[src/rtl/camera_capture_mf.sv]
// DVP byte-stream capture: packs camera bytes into OUT_W-bit words, addresses them
// inside a ring of frame buffers, and drops malformed frames without advancing the ring.
module camera_capture_mf #(
   parameter int OUT_W      = 128,
   parameter int IMG_W      = 640,
   parameter int IMG_H      = 480,
   parameter int BPP        = 2,
   parameter int NUM_FRAMES = 6,
   parameter int EXP_ROW    = 480,
   parameter int ADDR_W     = 25,
   localparam int FI_W      = $clog2(NUM_FRAMES)
) (
   input  logic              p_clk,
   input  logic              rst_n,
   input  logic [7:0]        data,
   input  logic              href,
   input  logic              vsync,
   input  logic              take_pic,
   input  logic              hdr_en,
   output logic [OUT_W-1:0]  p_data,
   output logic              data_valid,
   output logic [ADDR_W-1:0] wr_addr,
   output logic [FI_W-1:0]   frame_idx,
   output logic              frame_done,
   output logic              frame_err,
   output logic              change_exp
);
   // state   | meaning
   // IDLE    | waiting for vsync falling edge
   // CAPTURE | inside a frame, packing bytes and tracking geometry

   localparam int BPW         = OUT_W / 8;
   localparam int LINE_BYTES  = IMG_W * BPP;
   localparam int LINE_WORDS  = LINE_BYTES / BPW;
   localparam int FRAME_WORDS = IMG_H * LINE_WORDS;
   localparam int BC_W        = $clog2(LINE_BYTES + 2);
   localparam int ROW_W       = $clog2(IMG_H + 2);
   localparam int LANE_W      = $clog2(BPW + 1);

   if ((OUT_W % 8) != 0 || (LINE_BYTES % BPW) != 0 || NUM_FRAMES < 2) begin : g_bad_geometry
      $error("camera_capture_mf: line length must be a whole number of output words");
   end

   typedef enum logic {IDLE, CAPTURE} state_t;

   state_t            state;
   logic              q_href, q_vsync, err;
   logic [BC_W-1:0]   byte_cnt;
   logic [ROW_W-1:0]  row;
   logic [LANE_W-1:0] lane;

   logic              frame_start, frame_end, line_end, in_rows, short_line, err_nxt, clean;
   logic [ROW_W-1:0]  row_nxt;
   logic [FI_W-1:0]   idx_inc;
   logic [ADDR_W-1:0] frame_base, line_base;

   always_comb begin
      frame_start = !vsync && q_vsync;
      frame_end   = vsync && !q_vsync;
      // vsync rising while href is still high cuts the current line short
      line_end    = (!href && q_href) || (frame_end && href);
      in_rows     = row < ROW_W'(IMG_H);
      short_line  = line_end && in_rows &&
                    ((byte_cnt != BC_W'(LINE_BYTES)) || (frame_end && href));
      err_nxt     = err || short_line || (href && !in_rows);
      row_nxt     = (line_end && in_rows) ? row + ROW_W'(1) : row;
      clean       = !err_nxt && (row_nxt == ROW_W'(IMG_H));
      idx_inc     = (frame_idx == FI_W'(NUM_FRAMES - 1)) ? '0 : frame_idx + FI_W'(1);
      frame_base  = ADDR_W'(frame_idx) * ADDR_W'(FRAME_WORDS);
      line_base   = frame_base + ADDR_W'(row_nxt) * ADDR_W'(LINE_WORDS);
   end

   always_ff @(posedge p_clk) begin
      if (!rst_n || take_pic) begin
         state      <= IDLE;
         q_href     <= 1'b0;
         q_vsync    <= 1'b1;
         byte_cnt   <= '0;
         row        <= '0;
         lane       <= '0;
         err        <= 1'b0;
         p_data     <= '0;
         data_valid <= 1'b0;
         frame_done <= 1'b0;
         frame_err  <= 1'b0;
         change_exp <= 1'b0;
         if (!rst_n) begin
            frame_idx <= '0;
            wr_addr   <= '0;
         end else begin
            wr_addr   <= frame_base;
         end
      end else begin
         q_href     <= href;
         q_vsync    <= vsync;
         data_valid <= 1'b0;
         frame_done <= 1'b0;
         frame_err  <= 1'b0;
         change_exp <= 1'b0;
         if (state == IDLE) begin
            if (frame_start) begin
               state    <= CAPTURE;
               row      <= '0;
               byte_cnt <= '0;
               lane     <= '0;
               err      <= 1'b0;
               wr_addr  <= frame_base;
            end
         end else begin
            err <= err_nxt;
            if (data_valid) wr_addr <= wr_addr + ADDR_W'(1);
            if (line_end) begin
               // partial word is dropped; next line always starts on a word boundary
               row      <= row_nxt;
               byte_cnt <= '0;
               lane     <= '0;
               if (in_rows) wr_addr <= line_base;
               if (in_rows && row_nxt == ROW_W'(EXP_ROW) && hdr_en) change_exp <= 1'b1;
            end else if (href && in_rows && byte_cnt != BC_W'(LINE_BYTES + 1)) begin
               byte_cnt <= byte_cnt + BC_W'(1);
               if (byte_cnt < BC_W'(LINE_BYTES)) begin
                  p_data[8*lane +: 8] <= data;
                  if (lane == LANE_W'(BPW - 1)) begin
                     lane       <= '0;
                     data_valid <= 1'b1;
                  end else begin
                     lane <= lane + LANE_W'(1);
                  end
               end
            end
            if (frame_end) begin
               state      <= IDLE;
               frame_done <= 1'b1;
               frame_err  <= !clean;
               if (clean) frame_idx <= idx_inc;
            end
         end
      end
   end

endmodule

[config.mk]
export PLATFORM = asap7
export DESIGN_NAME = camera_capture_mf
export DESIGN_NICKNAME = d
export VERILOG_FILES = /design/src/rtl/camera_capture_mf.sv
export SDC_FILE = /design/constraint.sdc
export NUM_CORES = 1
export LEC_CHECK = 0
export BUFFER_PORTS_ARGS = -buffer_cell BUFx2_ASAP7_75t_R
export CAP_MARGIN = 20
export CORE_AREA = 1 1 13 25.1
export CORNER = BC
export CTS_CLUSTER_SIZE = 8
export DETAILED_ROUTE_END_ITERATION = 16
export DIE_AREA = 0 0 14 26.1
export PLACE_DENSITY = 0.78
export SLEW_MARGIN = 15
export SYNTH_ARGS = -nofsm -noshare
export SYNTH_HDL_FRONTEND = slang
export SYNTH_SLANG_ARGS = --single-unit
[constraint.sdc]
# times in ps, capacitances in fF
create_clock -name p_clk -period 673 [get_ports p_clk]
set_input_delay 67.3 -clock p_clk [delete_from_list [all_inputs] [get_ports p_clk]]
set_output_delay 67.3 -clock p_clk [all_outputs]
set_load 0.5 [all_outputs]
---- After elaboration in Yosys (flattened, before gate mapping) ----
Cells that the tools add are included.
operators by class
  multipliers ............................. 2
  shift-type cells ........................ 2
  $lt $le $gt $ge ......................... 2
  add/subtract/negate cells ............... 7
  reduce and logical (&&, ||, !) cells .... 38
  bitwise gates (word level) .............. 5
  multiplexer cells ....................... 36
  eq/ne operators ......................... 9
operator list
  cell                                                     count
  two-way mux 25 bit                                       6
  bitwise mux 128 bit                                      1
  variable shift 8 x 34 -> 128 bit (first input constant)  1
  indexed part select 8 x 34 -> 128 bit                    1
  two-way mux 11 bit                                       4
  two-way mux 9 bit                                        4
  negator 8 -> 34 bit                                      1
  two-way mux 5 bit                                        6
  adder 25 x 1 -> 25 bit (second input constant)           1
  inequality test 11 bit (second input constant)           2
  adder 19 x 16 -> 20 bit                                  1
  two-way mux 19 bit                                       1
  two-way mux 3 bit                                        6
  logical AND 1 bit                                        12
  multiplier 9 x 3 -> 12 bit (second input constant)       1
  adder 11 x 1 -> 11 bit (second input constant)           1
  < comparator 11 bit (second input constant)              1
  multiplier 3 x 7 -> 10 bit (second input constant)       1
  adder 9 x 1 -> 9 bit (second input constant)             1
  == test 9 bit (second input constant)                    1
  < comparator 9 bit (second input constant)               1
  two-way mux 1 bit                                        8
  AND reduction 4 bit                                      2
  nonzero test 2 bit                                       4
  other kinds (16)                                         33
word-level totals
  register bits ........................... 189
  input port bits ......................... 14
  output and inout port bits .............. 160
  logic and storage cells ................. 115

---- Logic depth before layout (Yosys ltp) ----
Gate-level depths: netlist of run 1.
  word-level depth ........................ 14
  mapped depth ............................ 21
  depth with buffers taken out ............ 19

---- Least setup slack after synthesis of run 1 ----
Ideal clock, no wire load.
  path type ............................... input port to flip-flop
  start ................................... input href
  end ..................................... register wr_addr[16]
  slack ................................... 150.1 ps
  cell stages on the path ................. 21
  arrival time ............................ 507.6 ps
  buffers on the path ..................... 2
  required time ........................... 657.6 ps
  cell sequence ........................... BUFx3 NAND3x1 BUFx3 AO221x1 AO32x1 XNOR2x2 INVx1 FAx1 INVx1 AND4x1 OA22x2 OR2x2 OR5x1 OAI21x1 AO21x1 AND3x1 OA21x2 AO32x1 OA211x2 AO211x2 AO32x1
between the ends
  longest elaborated chain between the ends .. 11
ends and longest elaborated chain
  what                        RTL line  RTL
  start: declaration          16        input logic href,
  logical NOT 1 bit           61        line_end = (!href && q_href) || (frame_end && href);
  logical AND 1 bit           61
  logical OR 1 bit *          61
  logical AND 1 bit           66        row_nxt = (line_end && in_rows) ? row + ROW_W'(1) : row;
  two-way mux 9 bit           66
  multiplier 9 x 3 -> 12 bit  70        line_base = frame_base + ADDR_W'(row_nxt) * ADDR_W'(LINE_WORDS);
  adder 19 x 16 -> 20 bit     70
  two-way mux 25 bit          117       if (in_rows) wr_addr <= line_base;
  two-way mux 25 bit *        112       if (line_end) begin
  two-way mux 25 bit *        100       if (state == IDLE) begin
  two-way mux 25 bit *        74        if (!rst_n || take_pic) begin
  end signal: assignment      107       wr_addr <= frame_base;
  end signal: assignment      111       if (data_valid) wr_addr <= wr_addr + ADDR_W'(1);
  end signal: assignment      117
  end: declaration            22        output logic [ADDR_W-1:0] wr_addr,
Mark *: on every way between the ends. The rest lies on a longest branch, timed or not.
A chain may end at the register's enable or synchronous reset.

---- Worst setup path in the final report of run 1 ----
  start ................................... register row[8]
  end ..................................... register wr_addr[13]
between the ends
  longest elaborated chain between the ends .. 9
ends and longest elaborated chain
  what                        RTL line  RTL
  start: declaration          49        logic [ROW_W-1:0] row;
  start signal: assignment    114       row <= row_nxt;
  < comparator 9 bit          62        in_rows = row < ROW_W'(IMG_H);
  logical AND 1 bit           66
  two-way mux 9 bit           66
  multiplier 9 x 3 -> 12 bit  70
  adder 19 x 16 -> 20 bit     70
  two-way mux 25 bit *        117
  two-way mux 25 bit *        112
  two-way mux 25 bit *        100
  two-way mux 25 bit *        74
Marked as above.

==> results.toml, run 1 <==
[drt]
m3_length_um = 2250
drtIter0Drc = 341
wire_per_inst_um = 2.49
ant_nets = 0
num_vias = 12200
viasPerCell = 7.60
highest-signal-layer = "M5"
firstDrtPassIters = 4
wl_m2_um = 1210
route.detailed.drc = 0
wirelength_um = 3990
wl_m4_um = 331

[worst_setup_path]
critPathLaunchType = "flip-flop"
cp.required_ps = 728
r2r_end = "wr_addr[13]"
r2r_setup_slack_ps = 107
crit_path_max_incr_delay_ps = 69
crit_start = "row[8]"
crit_chain = "OR4x1, OA211x2, XNOR2x2, OR2x2, INVx1, FAx1, INVx1, AND4x1, OA22x2, OR2x2, OR5x1, OAI21x1, AO21x1, AND3x1, OA31x2, XNOR2x2, OA211x2, OA21x2, OA22x2"
cpMaxStageDelayCell = "DFFHQNx1"
critPathBufInv = 2
crit_family = "compound AO/OA/AOI/OAI gates"
path_class = "flip-flop to flip-flop"
reg2reg_from = "row[8]"
crit_path_end_kind = "flip-flop"
worstPathMaxFanout = 12
worst-r2r-cell-count = 19
cp.arrival_ps = 620

[placement]
dpl-instance-area_um2 = 167
portBuffers = 173
finalWeightedCongestion = 0.581
dp_hpwl_um = 3070
post-place-cells = 1567

[min_path]
hp-start = "hdr_en"
hold_class = "input pin to flip-flop"
hold_end = "change_exp"
hold_depth = 2

[global_routing]
grt_first_pass_wirelength_um = 5950
grt_pass1_vias = 11100
grt_overflow = 0
grt_max_degree = 91
grt_usage_pct = 13.0

[timing]
hold_ws_ps = 18.1
maxSlewHeadroom_pct = 21.9
post-route-period-util_pct = 84.0
rsz0062_at_grt = "false"
finalSetupTns_ps = 0
worst_clock_skew_ps = 7.85
setup_viol = 0
max_clock_freq_mhz = 1770
timing_hold_violations_final = 0
fin_crit_ps = 566
slew_violations = 0
worst_pin_slew_ps = 250

[synth]
synth_common_cells = "INVx1 (203), DFFHQNx1 (189), OA211x2 (138), NAND2x1 (130), AO21x1 (111)"
syn-cell-area_um2 = 156
ys_async_sr_fraction_pct = 0
syn_inst = 1302
syn-num-nets = 1318
yosys-top-cells-area = "DFFHQNx1 (35%), OA211x2 (10%), NAND2x1 (7.3%)"
synth_top_area_share_pct = 35.4
synth_area_per_cell_um2 = 0.120
ys.flop_type = "DFFHQNx1"
yosys_warnings = 1
synth.most_common_cell = "INVx1"
ys_types = 45
synth_area_leader_cell = "DFFHQNx1"
ys_seq_area_share_pct = 35.4
ys_seq_elements = 189

[clock_network]
clk_latency_ps = 64
cts_made_buffers = 17
cts.clk_slew.worst_paths_ps = 12
cts_buffer_depth = 2
cts-root-buf = "BUFx8"
cts_resized = 0
cts_sinks = 189
cts_max_level = 4
cts.repair_timing.setup_buffer_count = 0
cts_tree = "built"
cts_hold_buf = 0

[finish]
fin_cells = 1599
postLayoutCoreUtil_pct = 62.1
antennaDiodeCount = 0
fin_area_um2 = 176
syn2layout_area_growth_pct = 13.2
finalNetCount = 1426
drive_above_1_share_pct = 37.6

[die]
dieArea_um2 = 365
rows = 88
initial_core_util_pct = 54.9
coreArea_um2 = 284
die_w_um = 14
ios = 174
die_y_um = 26.1

[pwr]
p_per_area_nw_per_um2 = 5490
peakVddDrop_v = 0.00275
p_leak_nw = 122

[job]
maxCapViolCount = 0

[run_status]
status = "finished clean"
## worst max-delay path by stage
stage,end,slack [ps],cells after the start
finish,wr_addr[13],107,19
global route,wr_addr[13],100,19
CTS,wr_addr[13],116,19
detailed placement,wr_addr[13],108,20
global placement,wr_addr[13],117,20
floorplan,wr_addr[16],150,21
## where the power goes
| part | leakage (nW) | internal (mW) | switching, mW |
|---|---|---|---|
| clock network | 7.71 | 0.289 | 0.211 |
| logic | 82.8 | 0.0142 | 0.0248 |
| registers | 31.1 | 0.426 | 0.00231 |
## cell families after synthesis
kind of cell	share of synthesized area (%)
AND/OR/NAND/NOR	23.3
AO/OA/AOI/OAI	27.2
buffers and inverters	9.94
flip-flops	35.4
XOR/XNOR	3.52
adder cells (fa/ha/maj)	0.684
## placed cells by master (no fill, tap or decap), types with 3 or more instances in the layout
master | synthesis | final
OAI21x1 | 21 | 21
CKINVDCx6p67 | 0 | 3
AND5x1 | 5 | 5
OA211x2 | 138 | 138
NOR3x1 | 3 | 3
OAI22x1 | 5 | 5
AO22x1 | 3 | 3
AND2x2 | 62 | 62
OR2x2 | 28 | 28
INVx1 | 203 | 203
MAJx2 | 5 | 5
AO221x1 | 10 | 10
BUFx2 | 82 | 173
OR3x1 | 48 | 48
AO21x1 | 111 | 111
OR5x1 | 3 | 3
AND3x1 | 55 | 55
DFFHQNx1 | 189 | 189
XNOR2x2 | 30 | 30
AO32x1 | 20 | 20
OA22x2 | 8 | 8
BUFx16f | 0 | 16
OR4x2 | 3 | 3
OR4x1 | 5 | 5
BUFx3 | 4 | 4
NOR2x1 | 38 | 38
AND4x1 | 11 | 11
AOI21x1 | 16 | 16
INVx8 | 0 | 3
NAND2x1 | 130 | 130
OR3x2 | 5 | 5
AOI22x1 | 3 | 3
OA21x2 | 34 | 34
## layer usage
metal,vias to the layer above,GRT usage [%]
M1,4629,-
M2,6582,23.4
M3,802,31.1
M4,145,3.11
M5,0,4.92
M6,0,0
M7,-,0
## worst reg2reg max path: cells and delay by family, from the launching register on
family	cells	stage delay [ps]
flip-flops	1	69
XOR/XNOR	2	51
AO/OA/AOI/OAI	8	189
adder cells (fa/ha/maj)	1	38
AND/OR/NAND/NOR	6	177
buffers and inverters	2	37
## flip-flops by register name, indices dropped and copies added, names as in the netlist
signal / count
err: 1
frame_idx: 3
byte_cnt: 11
q_vsync: 1
q_href: 1
p_data: 128
frame_done: 1
data_valid: 1
frame_err: 1
wr_addr: 25
row: 9
lane: 5
state: 1
change_exp: 1
## cell type report
| type | instances | area (um2) |
|---|---|---|
| sequential | 189 | 55.1 |
| clock buffer | 20 | 6.30 |
| inverter | 203 | 8.88 |
| fill | 1506 | 107 |
| clock inverter | 12 | 2.78 |
| multi-input combinational | 822 | 85.0 |
| timing repair buffer | 177 | 13.0 |
| tap | 176 | 5.13 |
## through the flow
step / worst slack, ps / total power, mW
after detailed placement: 108 / 0.480
after global routing: 100 / 0.984
after floorplan: 150 / 0.472
after CTS: 116 / 0.970
after global placement: 117 / 0.480
final: 107 / 0.967
Power figures use the tool's default switching activity.
==> run 2: changes to the inputs <==
- clock period: 673 -> 570 ps (I/O delays scaled with it)
==> run 2 against run 1 <==
Against the previous run:
- combinational power up 19%
- clock skew down 0.92 ps
- maximum frequency rose by 10%
- sequential cell count unchanged
- routed wire length rose by 0.90%
- critical path depth unchanged
- global-route usage rose by 0.14 points
- clock power up 13%
- first-iteration DRC count rose by 7.0%
==> results.toml, run 2 (synthesis gave the netlist of run 1 again) <==
[worst_setup_path]
worst-r2r-cell-count = 19
reg2reg_from = "row[5]"
path_common_cell = "AO32x1"
worstPathMaxFanout = 7
cp.arrival_ps = 564
cpMaxStageDelayCell = "DFFHQNx1"
crit_family = "compound AO/OA/AOI/OAI gates"
cp.depth = 19
crit_path_max_incr_delay_ps = 56
crit_start = "row[5]"
cp.required_ps = 620
critPathBufInv = 2
path_class = "flip-flop to flip-flop"
crit_chain = "NOR2x1, AO221x1, AO32x1, XNOR2x2, INVx1, FAx1, INVx1, AND4x1, OA22x2, OR2x2, OR5x1, OAI21x1, AO21x1, AND3x1, OA21x2, AO32x1, OA211x2, AO211x2, AO32x1"
crit_path_end_kind = "flip-flop"
critPathLaunchType = "flip-flop"

[finish]
syn2layout_area_growth_pct = 13.0
mostFrequentLayoutCells = "INVx1 (203), DFFHQNx1 (189), BUFx2 (174)"
final_common_cell = "INVx1"
drive_above_1_share_pct = 37.8
largest_register = "p_data"
antennaDiodeCount = 0
fin_cells = 1604
finalNetCount = 1431
fin_area_um2 = 176
reg_top3 = "p_data (128), wr_addr (25), byte_cnt (11)"
largest_reg_flops = 128
fill_cells = 1521

[timing]
rsz0062_at_grt = "false"
worst_clock_skew_ps = 6.93
fin_crit_ps = 514
finalSetupTns_ps = 0
slew_violations = 0
worst_pin_slew_ps = 209
post-route-period-util_pct = 90.1
timing_hold_violations_final = 0
setup_viol = 0
maxSlewHeadroom_pct = 34.8
max_clock_freq_mhz = 1950

[min_path]
hold_class = "input pin to flip-flop"
hold_depth = 2
hp-start = "hdr_en"

[global_routing]
grt_usage_pct = 13.2
grt_pass1_vias = 11300
grt_overflow = 0
grt_max_degree = 81
grt_first_pass_wirelength_um = 6000

[placement]
finalWeightedCongestion = 0.592
post-place-cells = 1572
dp_hpwl_um = 3060
portBuffers = 173
dpl-instance-area_um2 = 168

[clock_network]
cts_tree = "built"
cts.clk_slew.worst_paths_ps = 12
clk_latency_ps = 63
cts.repair_timing.setup_buffer_count = 0
cts_resized = 0
cts-root-buf = "BUFx8"
cts_made_buffers = 17
cts_buffer_depth = 2
cts_max_level = 4
cts_hold_buf = 0
cts_sinks = 189

[drt]
num_vias = 12300
wire_per_inst_um = 2.51
drtIter0Drc = 365
wirelength_um = 4020
route.detailed.drc = 0
firstDrtPassIters = 4
viasPerCell = 7.65
ant_nets = 0

[pwr]
peakVddDrop_v = 0.00415
p_per_area_nw_per_um2 = 6340
p_leak_nw = 122
power.total_mw = 1.12

[die]
ios = 174
rows = 88
die_w_um = 14
coreArea_um2 = 284
die_y_um = 26.1
initial_core_util_pct = 54.9
dieArea_um2 = 365

[job]
maxCapViolCount = 0

[run_status]
status = "finished clean"
run 2: cell count changes in the layout (fill, tap and decap cells not counted):
| cell | previous run | this run |
|---|---|---|
| BUFx3 | 4 | 8 |
| INVx5 | 0 | 4 |
| CKINVDCx6p67 | 3 | 0 |
| CKINVDCx8 | 0 | 3 |
| INVx6 | 2 | 0 |
| BUFx2 | 173 | 174 |
| BUFx24 | 2 | 1 |
| BUFx4f | 1 | 0 |
| BUFx6f | 0 | 1 |
| CKINVDCx10 | 1 | 0 |
| CKINVDCx5p33 | 2 | 1 |
| INVx8 | 3 | 4 |
run 2: report_power, final:
group          internal, mW  total [mW]  switching, mW
registers             0.503       0.506        0.00267
clock network         0.316       0.563          0.247
logic                0.0170      0.0465         0.0294
run 2: area by class of cell:
cell class,count,area (um2),share of cell area (%)
Timing Repair Buffer,182,13.5,7.66
Inverter,203,8.88,5.05
Multi-Input combinational cell,822,85.0,48.4
Clock buffer,19,5.82,3.31
Sequential cell,189,55.1,31.4
Clock inverter,13,2.35,1.34
Tap cell,176,5.13,2.92
run 2: worst paths after layout:
check                           slack [ps]          end
worst max register to register          56  wr_addr[16]
worst max-delay path                    56  wr_addr[16]
worst min register to register          39          err
worst min-delay path                     6   change_exp
run 2: worst register-to-register path: cells and delay by family, from the launching register on:
kind / cells / stage delay [ps]
compound gates: 10 / 222
xor+xnor: 1 / 23
fa+ha+maj: 1 / 39
buf+inv: 2 / 37
flops: 1 / 56
simple gates: 5 / 126
run 2: per-stage QoR:
| step | hold slack, ps | util, % | setup slack [ps] |
|---|---|---|---|
| after CTS | 5.53 | 62.0 | 64.1 |
| after global routing | 4.82 | 62.0 | 44.9 |
| after global placement | 38.1 | 59.1 | 37.6 |
| after floorplan | 33.6 | - | 57.4 |
| after detailed placement | 37.8 | 59.1 | 29.8 |
| final | 6.47 | 62.0 | 56.2 |
run 2: routing by layer:
metal | routed length [um] | global-route usage [%] | up-vias
M1 | - | - | 4639
M4 | 363 | 3.14 | 155
M5 | 228 | 5.46 | 2
M6 | 1 | 0 | 0
M7 | 0 | 0.0307 | -
M3 | 2240 | 31.0 | 867
M2 | 1190 | 23.6 | 6608
